[src/rtl/mips_pkg.sv]
// Shared types and constants for the MIPS pipeline front end.
package mips_pkg;

  localparam int unsigned XLEN      = 32;
  localparam int unsigned JIDX_W    = 26;
  localparam int unsigned REGION_W  = 4;
  localparam int unsigned CNT_W     = 16;

  localparam logic [XLEN-1:0] RESET_PC_DEF  = 32'h0000_0000;
  localparam logic [XLEN-1:0] NOP_INSTR_DEF = 32'h0000_0000;

  typedef enum logic [1:0] {
    PCSEL_SEQ = 2'd0,
    PCSEL_BR  = 2'd1,
    PCSEL_J   = 2'd2,
    PCSEL_JR  = 2'd3
  } pcsel_e;

  typedef struct packed {
    logic [XLEN-1:0] instr;
    logic [XLEN-1:0] pc_plus4;
    logic            valid;
  } ifid_t;

  // J-type target: upper region of PC+4, 26-bit word index, word aligned.
  function automatic logic [XLEN-1:0] jump_target(
    input logic [REGION_W-1:0] region,
    input logic [JIDX_W-1:0]   index
  );
    return {region, index, 2'b00};
  endfunction

endpackage

[src/rtl/pc_select.sv]
// Next-PC priority select (JR > J > branch > sequential) and PC load enable.
module pc_select
  import mips_pkg::*;
(
  input  logic [XLEN-1:0]     pc,
  input  logic [REGION_W-1:0] region,
  input  logic [JIDX_W-1:0]   jump_index,
  input  logic [XLEN-1:0]     branch_target,
  input  logic [XLEN-1:0]     jr_target,
  input  logic                src_pc,
  input  logic                jump,
  input  logic                jreg,
  input  logic                write_pc,
  output logic [XLEN-1:0]     pc_plus4_c,
  output logic [XLEN-1:0]     next_pc_c,
  output logic                redirect_c,
  output logic                pc_load_c
);

  pcsel_e sel;

  assign pc_plus4_c = pc + XLEN'(4);

  always_comb begin
    sel = PCSEL_SEQ;
    if (jreg) begin
      sel = PCSEL_JR;
    end else if (jump) begin
      sel = PCSEL_J;
    end else if (src_pc) begin
      sel = PCSEL_BR;
    end
  end

  always_comb begin
    next_pc_c = pc_plus4_c;
    unique case (sel)
      PCSEL_JR:  next_pc_c = jr_target;
      PCSEL_J:   next_pc_c = jump_target(region, jump_index);
      PCSEL_BR:  next_pc_c = branch_target;
      default:   next_pc_c = pc_plus4_c;
    endcase
  end

  // Redirects override a load-use stall on the PC.
  assign redirect_c = jreg | jump | src_pc;
  assign pc_load_c  = redirect_c | write_pc;

endmodule

[src/rtl/fetch_stage.sv]
// Instruction fetch: PC register, IF/ID pipeline register, optional perf
// counters enabled by FETCH_PERF_CNT_EN.
module fetch_stage
  import mips_pkg::*;
#(
  parameter logic [XLEN-1:0] RESET_PC  = RESET_PC_DEF,
  parameter logic [XLEN-1:0] NOP_INSTR = NOP_INSTR_DEF
) (
  input  logic            clk,
  input  logic            rst_n,
  input  logic            writePCounter,
  input  logic            writeIfId,
  input  logic            flushIfId,
  input  logic            SRCPCounter,
  input  logic            Jump,
  input  logic            JRegister,
  input  logic [XLEN-1:0] branchTarget,
  input  logic [XLEN-1:0] jrTarget,
  output logic [XLEN-1:0] imemAddr,
  input  logic [XLEN-1:0] imemData,
  output logic [XLEN-1:0] instrIfId,
  output logic [XLEN-1:0] pcPlus4IfId,
`ifdef FETCH_PERF_CNT_EN
  output logic [CNT_W-1:0] stallCount,
  output logic [CNT_W-1:0] flushCount,
`endif
  output logic            validIfId
);

  logic [XLEN-1:0] pc;
  logic [XLEN-1:0] pc_plus4;
  logic [XLEN-1:0] next_pc;
  logic            redirect;
  logic            pc_load;
  ifid_t           ifid;

  pc_select u_pc_select (
    .pc            (pc),
    .region        (ifid.pc_plus4[XLEN-1 -: REGION_W]),
    .jump_index    (ifid.instr[JIDX_W-1:0]),
    .branch_target (branchTarget),
    .jr_target     (jrTarget),
    .src_pc        (SRCPCounter),
    .jump          (Jump),
    .jreg          (JRegister),
    .write_pc      (writePCounter),
    .pc_plus4_c    (pc_plus4),
    .next_pc_c     (next_pc),
    .redirect_c    (redirect),
    .pc_load_c     (pc_load)
  );

  always_ff @(posedge clk or negedge rst_n) begin
    if (!rst_n) begin
      pc <= RESET_PC;
    end else if (pc_load) begin
      pc <= next_pc;
    end
  end

  // Flush beats write enable; flushed slot carries a NOP bubble.
  always_ff @(posedge clk or negedge rst_n) begin
    if (!rst_n) begin
      ifid <= '{instr: NOP_INSTR, pc_plus4: '0, valid: 1'b0};
    end else if (flushIfId) begin
      ifid <= '{instr: NOP_INSTR, pc_plus4: '0, valid: 1'b0};
    end else if (writeIfId) begin
      ifid <= '{instr: imemData, pc_plus4: pc_plus4, valid: 1'b1};
    end
  end

  assign imemAddr    = pc;
  assign instrIfId   = ifid.instr;
  assign pcPlus4IfId = ifid.pc_plus4;
  assign validIfId   = ifid.valid;

`ifdef FETCH_PERF_CNT_EN
  localparam logic [CNT_W-1:0] CNT_MAX = '1;

  logic [CNT_W-1:0] stall_cnt;
  logic [CNT_W-1:0] flush_cnt;

  // Saturating event counters; a redirected cycle is not a stall.
  always_ff @(posedge clk or negedge rst_n) begin
    if (!rst_n) begin
      stall_cnt <= '0;
      flush_cnt <= '0;
    end else begin
      if (!writePCounter && !redirect && (stall_cnt != CNT_MAX)) begin
        stall_cnt <= stall_cnt + CNT_W'(1);
      end
      if (flushIfId && (flush_cnt != CNT_MAX)) begin
        flush_cnt <= flush_cnt + CNT_W'(1);
      end
    end
  end

  assign stallCount = stall_cnt;
  assign flushCount = flush_cnt;
`endif

endmodule

[config.mk]
export PLATFORM = asap7
export DESIGN_NAME = fetch_stage
export DESIGN_NICKNAME = d
export VERILOG_FILES = /design/src/rtl/mips_pkg.sv /design/src/rtl/pc_select.sv /design/src/rtl/fetch_stage.sv
export SDC_FILE = /design/constraint.sdc
export NUM_CORES = 1
export LEC_CHECK = 0
export BUFFER_PORTS_ARGS = -buffer_cell BUFx4_ASAP7_75t_R
export CAP_MARGIN = 20
export CORE_ASPECT_RATIO = 0.75
export CORE_MARGIN = 3
export CORE_UTILIZATION = 54
export CORNER = WC
export DETAILED_ROUTE_END_ITERATION = 8
export PLACE_DENSITY = 0.8
export SKIP_CTS_REPAIR_TIMING = 1
export SLEW_MARGIN = 40
export SYNTH_ARGS = -nofsm -noshare
export SYNTH_HDL_FRONTEND = slang
export SYNTH_SLANG_ARGS = --single-unit
[constraint.sdc]
# times in ps, capacitances in fF
create_clock -name clk -period 641 [get_ports clk]
set_input_delay 64.1 -clock clk [delete_from_list [all_inputs] [get_ports clk]]
set_output_delay 64.1 -clock clk [all_outputs]
set_load 1 [all_outputs]
==> flow_summary.toml, run 1 <==
[synthesis]
netlist_area_um2 = 91.2
yosysSeqAreaShare_pct = 40.3
syn_avg_cell_area_um2 = 0.128
yosys_warnings = 1
ys_ff_latch = 97
ys_types = 28
netlist_instances = 714

[setup_path]
critical_path_class = "flop to flop"
worstPathArrival_ps = 641
cp.required_ps = 715
worstSetupEndpointType = "flop"
reg2regPathDepth = 7
cp-start-kind = "flop"
crit_fanout = 7

[finish]
fillCellCount = 904
stdcell_count = 1032
area_delta_synth_final_pct = 26.8
n_antenna_cell = 0
final_layout_size_suffix_gt1_share_pct = 42.5
fin_nets = 1051
utilization_pct = 71.6

[pwr]
comb_power_share_pct = 34.5
p_switching_uw = 111
clockPowerShare_pct = 25.6
ir_drop_uv = 1550
swShare_pct = 34.6
intPower_uw = 208
power.density_mw_per_mm2 = 2770
power.leakage_nw = 1220
p_seq_share_pct = 39.9

[floorplan]
die_x_um = 21.0
rows = 40
die_h_um = 17.3
io_pins = 201
core_um2 = 162
die-area_um2 = 362
start_util_pct = 56.4

[place]
place_inst = 1007
gp_congestion = 0.602
dp_hpwl_um = 2280
port_buffers = 200
dp_slack_ps = 84.6

[timing]
min_period_ps = 567
fmax_mhz = 1760
fin_hold_ws_ps = 12.4
hold_violations = 0
finalCritPeriodShare_pct = 88.5
maxSlewViolCount = 0
layout_setup_ws_ps = 73.8
finalSetupViolations = 0
fin_skew_ps = 7.53
setup_tns_ps = 0
worstMarginPinSlew_ps = 162
relSlewSlack_pct = 49.5
grt_setup_unrepaired = "no"

[cts]
h-tree-depth = 3
clk_path_buf_depth = 2
numCtsBuffers = 9
cts_tree = "built"
clock-sinks = 97
cts-root-buf = "BUFx4"
clk_pin_slew_ps = 46
clock_latency_ps = 101

[hold_path]
min_path_cells = 3
hold_class = "primary input to flop"

[grt]
use_m3_pct = 15.3
grt_max_degree = 43
grt_overflow = 0
grt_use_m2_pct = 18.8
m4_usage_pct = 6.63
top_usage_layer = "M2"
grt_pass1_wl_um = 4140
gr-usage-all-layers_pct = 9.16
grt_pass1_vias = 6934

[drt]
first_pass_iters = 5
drc_errors = 0
via_per_inst = 7.39
drt_iter0_markers = 213
ant_nets = 0
routedWlPerCell_um = 2.76
vias = 7631
finalWirelength_um = 2850

[outcome]
status = "finished, final reports clean"

[job]
maxCapViolations = 0
[Yosys cell counts]
cell	count	area, um2
AND5x1	4	0.467
TIEHIx1	1	0.0437
AO31x2	2	0.467
XNOR2x2	23	3.69
OR5x1	5	0.583
AND4x1	2	0.204
OR4x1	21	2.14
AOI21x1	3	0.350
DFFASRHQNx1	97	36.8
OA211x2	62	7.23
AND2x2	49	4.29
AO32x1	15	1.75
BUFx2	91	6.63
XNOR2x1	1	0.175
AO21x1	37	3.24
AO22x1	5	0.656
NAND2x1	56	4.90
NOR2x1	13	1.14
OR3x1	47	4.11
BUFx6f	1	0.146
AND3x1	16	1.40
AO221x1	9	1.31
OAI21x1	15	1.75
BUFx3	3	0.262
INVx1	107	4.68
NOR3x1	1	0.160
OA21x2	12	1.22
OR2x2	16	1.40
[cells in the final DEF (no fill, tap or decap), drive strengths merged]
cell	synthesis	routed
TIEHI	1	97
NOR2	13	13
OAI21	15	15
AOI21	3	3
OR2	16	16
AO22	5	5
NOR3	1	1
XNOR2	24	24
AND4	2	2
OR3	47	47
INV	107	112
AND3	16	16
AO221	9	9
OR5	5	5
OA211	62	62
AO31	2	2
OA21	12	12
AO21	37	37
CKINVDC	0	1
OR4	21	21
AO32	15	15
AND5	4	4
AND2	49	49
DFFASRHQN	97	97
NAND2	56	56
BUF	95	231
[kinds of logic after synthesis]
logic type	Yosys count	share of synthesized area, %
compound gates	160	19.7
xor+xnor	24	4.24
buf+inv	202	12.9
flops	97	40.3
other cells	1	0.0480
simple gates	230	22.8
[stage by stage]
stage | total power, mW | area, um2
after floorplan | 0.198 | 95.4
after global placement | 0.238 | 112
after detailed placement | 0.240 | 113
after CTS | 0.320 | 115
after global routing | 0.332 | 116
final | 0.320 | 116
[final cells by class]
class                           instances  area (um2)  share of cell area [%]
Clock buffer                           10        1.12                   0.971
Clock inverter                          6       0.802                   0.694
Inverter                              107        4.75                    4.11
Multi-Input combinational cell        414        42.6                    36.9
Sequential cell                        97        36.8                    31.8
Tap cell                               80        2.33                    2.02
Tie cell                               97        4.24                    3.67
Timing Repair Buffer                  221        22.9                    19.8
[critical path: stages (launching register included)]
cell	delay, ps
DFFASRHQNx1	132
OR4x1	95
OR4x1	94
BUFx3	51
BUFx3	40
OR3x1	64
NAND2x1	23
AO32x1	38
[power by group through the flow]
stage / logic, mW / clock network [mW] / registers [mW]
6_report: 0.111 / 0.0819 / 0.128
4_1_cts: 0.110 / 0.0825 / 0.128
3_3_place_gp: 0.108 / 0 / 0.130
2_1_floorplan: 0.0702 / 0 / 0.128
5_1_grt: 0.117 / 0.0865 / 0.129
3_5_place_dp: 0.110 / 0 / 0.131
[per-layer routing]
layer	up-vias	wire length, um
M1	2723	-
M2	4019	857
M3	767	1150
M4	120	598
M5	2	245
M6	0	0
M7	-	0
[sequential cells by signal (all words and copies together) (netlist names)]
signal / count
imemAddr: 32
instrIfId: 32
pcPlus4IfId: 32
validIfId: 1
[path summary, 6_finish.rpt]
check / from / end / slack (ps)
max in group asynchronous: rst_n / imemAddr[18] / 497
setup / recovery: imemAddr[8] / pcPlus4IfId[28] / 74
hold reg to reg: pcPlus4IfId[14] / pcPlus4IfId[14] / 101
min in group asynchronous: rst_n / instrIfId[0] / 27
setup reg to reg: imemAddr[8] / pcPlus4IfId[28] / 74
hold / removal: flushIfId / pcPlus4IfId[15] / 12
No activity file was read; power rests on OpenSTA's default activity.
==> run 2: changes to the inputs <==
Settings changed: CORE_ASPECT_RATIO 0.75 to 2, SETUP_SLACK_MARGIN set to 30.0.
==> run 2 against run 1 <==
Global-route usage down 0.33 points. Core utilization down 1.2 points. Power down 1.5%. Clock skew down 0.21 ps. Sequential cell count unchanged.
==> flow_summary.toml, run 2 (synthesized netlist as in run 1, its figures left out) <==
[setup_path]
rrSetupSlack_ps = 79
crit_start = "imemAddr[8]"
crit_fanout = 12
worstSetupEndpointType = "flop"
worstPathArrival_ps = 640
r2r_end = "imemAddr[14]"
cp.required_ps = 719
reg2reg_from = "imemAddr[8]"
endpoint = "imemAddr[14]"
reg2regPathDepth = 6
cp-start-kind = "flop"
critical_path_class = "flop to flop"

[grt]
grt_max_degree = 45
gr-usage-all-layers_pct = 8.83
grt_pass1_wl_um = 4060
grt_overflow = 0
grt_pass1_vias = 7001

[drt]
routedWlPerCell_um = 2.57
ant_nets = 0
drt_iter0_markers = 146
dr_wl_m3_um = 1300
routed-wl-m4_um = 457
wl_m2_um = 745
drc_errors = 0
via_per_inst = 6.80
routed.top_layer = "M5"
vias = 7363
finalWirelength_um = 2780
first_pass_iters = 4

[outcome]
status = "finished, final reports clean"

[cts]
cts-root-buf = "BUFx4"
cts_tree = "built"
h-tree-depth = 3
clock-sinks = 97
clock_latency_ps = 99
clk_path_buf_depth = 2
clk_pin_slew_ps = 46
numCtsBuffers = 9

[timing]
worstMarginPinSlew_ps = 176
fmax_mhz = 1780
finalSetupViolations = 0
maxSlewViolCount = 0
finalCritPeriodShare_pct = 87.7
min_period_ps = 562
relSlewSlack_pct = 44.9
fin_skew_ps = 7.32
fin_hold_ws_ps = 9.52
grt_setup_unrepaired = "no"
hold_violations = 0
setup_tns_ps = 0

[floorplan]
rows = 67
core_um2 = 165
io_pins = 201
die-area_um2 = 370
die_x_um = 15.2
die_h_um = 24.4
start_util_pct = 55.2

[pwr]
ir_drop_uv = 1120
power.density_mw_per_mm2 = 2720
power.leakage_nw = 1200

[job]
maxCapViolations = 0

[finish]
area_delta_synth_final_pct = 27.3
final_cell_mix = "BUFx4 (209), INVx1 (104), DFFASRHQNx1 (97), TIEHIx1 (97), OA211x2 (62)"
n_antenna_cell = 0
fin_nets = 1047
final_layout_size_suffix_gt1_share_pct = 42.2
final_common_cell = "BUFx4"

[place]
dp_hpwl_um = 2320
port_buffers = 200
gp_congestion = 0.593

[hold_path]
hold_class = "primary input to flop"
[run 2: cell types whose count changed in the layout (fill, tap and decap cells not counted), sizes merged]
cell	delta
BUF	-3
CKINVDC	-1
[run 2: routing by layer]
metal  GRT usage (%)  vias to the layer above
M2              14.5                     3905
M5              5.56                        0
M3              17.4                      607
M7                 0                        -
M6                 0                        0
M4              6.07                      136
M1                 -                     2715
[run 2: worst min-delay path by stage]
stage	from	end	slack, ps	cells after the start
6_report	jrTarget[1]	imemAddr[1]	10	2
3_5_place_dp	rst_n	pcPlus4IfId[22]	81	1
2_1_floorplan	rst_n	imemAddr[0]	36	0
5_1_grt	jrTarget[1]	imemAddr[1]	1	2
3_3_place_gp	pcPlus4IfId[15]	pcPlus4IfId[15]	100	2
4_1_cts	rst_n	pcPlus4IfId[25]	-35	1
[run 2: final cells by class]
| type | count | area [um2] |
|---|---|---|
| clock buffers | 11 | 1.20 |
| clock inverters | 5 | 0.467 |
| fillers | 936 | 49.0 |
| inverters | 107 | 4.74 |
| multi-input cells | 414 | 42.6 |
| flip-flops and latches | 97 | 36.8 |
| well taps | 134 | 3.91 |
| tie cells | 97 | 4.24 |
| repair buffers | 217 | 22.1 |
[run 2: power breakdown]
group	leakage [nW]	internal [mW]	switching [mW]
logic	957	0.0622	0.0467
registers	214	0.115	0.0117
clock network	27.8	0.0297	0.0488
[run 2: critical path: stages (launching register included)]
cell	delay, ps
DFFASRHQNx1	134
OR4x1	96
OR4x1	123
BUFx2	67
OR3x1	49
XNOR2x2	45
AO21x1	28
[run 2: metrics by stage]
| stage | util [%] | setup WS [ps] | instances | cell area [um2] | total power [mW] |
|---|---|---|---|---|---|
| final | 70.3 | 79.0 | 1082 | 116 | 0.316 |
| after global placement | 68.8 | 93.5 | 1059 | 114 | 0.238 |
| after global routing | 70.3 | 67.3 | 1082 | 116 | 0.327 |
| after detailed placement | 69.1 | 85.1 | 1061 | 114 | 0.240 |
| after floorplan | - | 136 | 810 | 95.4 | 0.198 |
| after CTS | 70.1 | 85.7 | 1077 | 116 | 0.316 |
==> run 3: changes to the inputs <==
Settings changed: CORE_UTILIZATION 54 to 49, PLACE_DENSITY 0.8 to 0.76.
Clock period 641 ps to 500 ps, I/O delays scaled along.
==> run 3 against run 2 <==
Setup slack lost 58 ps. Clock skew grew 0.65 ps. Routed wire length grew 3.2%. Design area grew 5.3%. Die area grew 6.9%. Maximum frequency grew 17%. Final cell count grew 6.9%. Power grew 34%. Hold slack lost 2.9 ps. Sequential cell count is the same. Largest cell class unchanged.
==> flow_summary.toml, run 3 (synthesized netlist as in run 1, its figures left out) <==
[setup_path]
critical_path_class = "flop to flop"
reg2reg_from = "imemAddr[2]"
worstPathArrival_ps = 550
cp.required_ps = 571
crit_fanout = 7
r2r_end = "imemAddr[10]"
crit_start = "imemAddr[2]"
reg2regPathDepth = 7
cp-start-kind = "flop"
worstSetupEndpointType = "flop"
endpoint = "imemAddr[10]"
rrSetupSlack_ps = 21

[hold_path]
hold_class = "primary input to flop"

[timing]
finalSetupViolations = 0
worstMarginPinSlew_ps = 185
finalCritPeriodShare_pct = 95.7
relSlewSlack_pct = 42.3
hold_violations = 0
grt_setup_unrepaired = "yes"
fmax_mhz = 2090
min_period_ps = 479
maxSlewViolCount = 0
fin_skew_ps = 7.97
fin_hold_ws_ps = 6.66

[drt]
finalWirelength_um = 2870
drc_errors = 0
dr_wl_m3_um = 1370
vias = 7684
first_pass_iters = 4
ant_nets = 0
drt_iter0_markers = 232
via_per_inst = 6.64
wl_m2_um = 794
routed-wl-m4_um = 493
routedWlPerCell_um = 2.48

[finish]
stdcell_count = 1157
fin_nets = 1116
final_layout_size_suffix_gt1_share_pct = 46.2
n_antenna_cell = 0
final_common_cell = "BUFx4"
area_delta_synth_final_pct = 34.1
final_cell_mix = "BUFx4 (208), INVx1 (105), DFFASRHQNx1 (97), TIEHIx1 (97), BUFx2 (74)"

[job]
maxCapViolations = 0

[floorplan]
rows = 70
core_um2 = 182
io_pins = 201
die_x_um = 15.6
start_util_pct = 50.2
die-area_um2 = 396
die_h_um = 25.3

[cts]
clock-sinks = 97
cts_tree = "built"
clk_path_buf_depth = 2
cts-root-buf = "BUFx4"
clock_latency_ps = 101
numCtsBuffers = 9
clk_pin_slew_ps = 47
h-tree-depth = 3

[pwr]
power.leakage_nw = 1300
power.density_mw_per_mm2 = 3470
power.total_uw = 424
ir_drop_uv = 1260

[outcome]
status = "finished, final reports clean"

[grt]
gr-usage-all-layers_pct = 8.42
grt_pass1_wl_um = 4120
grt_pass1_vias = 6972
grt_max_degree = 61
grt_overflow = 0

[place]
port_buffers = 200
dp_hpwl_um = 2330
gp_congestion = 0.573
place_inst = 1092
==> run 3: cell type report <==
cell class / instances / area (um2)
Clock buffer: 12 / 1.50
Clock inverter: 4 / 0.394
Fill cell: 1011 / 59.4
Inverter: 107 / 4.72
Multi-Input combinational cell: 414 / 42.7
Sequential cell: 97 / 36.8
Tap cell: 140 / 4.08
Tie cell: 97 / 4.24
Timing Repair Buffer: 286 / 27.8
==> run 3: layer usage <==
layer | vias up | share of wire, % | track usage, %
M1 | 2853 | - | -
M2 | 4090 | 28 | 14.2
M3 | 611 | 48 | 16.5
M4 | 130 | 17 | 6.20
M5 | 0 | 7.5 | 4.51
M6 | 0 | 0 | 0
M7 | - | 0 | 0
==> run 3: where the power goes <==
part | total (mW) | internal [mW] | leakage [nW] | switching [mW]
combinational | 0.152 | 0.0860 | 1050 | 0.0649
sequential | 0.160 | 0.148 | 214 | 0.0116
clock | 0.112 | 0.0478 | 33.4 | 0.0646
total | 0.424 | 0.282 | 1300 | 0.141
==> run 3: worst min path at each step <==
| stage | from | endpoint | slack, ps | cells after the start |
|---|---|---|---|---|
| final | jrTarget[23] | imemAddr[23] | 7 | 4 |
| after global routing | jrTarget[23] | imemAddr[23] | 4 | 4 |
| after CTS | rst_n | pcPlus4IfId[21] | -27 | 1 |
| after detailed placement | rst_n | pcPlus4IfId[21] | 92 | 1 |
| after global placement | pcPlus4IfId[15] | pcPlus4IfId[15] | 99 | 2 |
| after floorplan | rst_n | imemAddr[0] | 22 | 0 |
==> run 3: critical path: stages, from the launching register on <==
cell and delay (ps):
DFFASRHQNx1 101, OR5x1 92, BUFx3 38, BUFx2 41, OR4x1 68, OR2x2 40, XNOR2x2 43, AO21x1 27
==> run 3: through the flow <==
step | setup slack [ps] | setup TNS, ps | util (%) | cell area, um2
4_1_cts | 18.8 | 0 | 64.9 | 118
3_5_place_dp | 22.0 | 0 | 63.9 | 116
2_1_floorplan | -1.15 | -1.15 | - | 95.6
3_3_place_gp | 26.4 | 0 | 63.8 | 116
5_1_grt | 8.57 | 0 | 67.3 | 122
6_report | 21.3 | 0 | 67.3 | 122
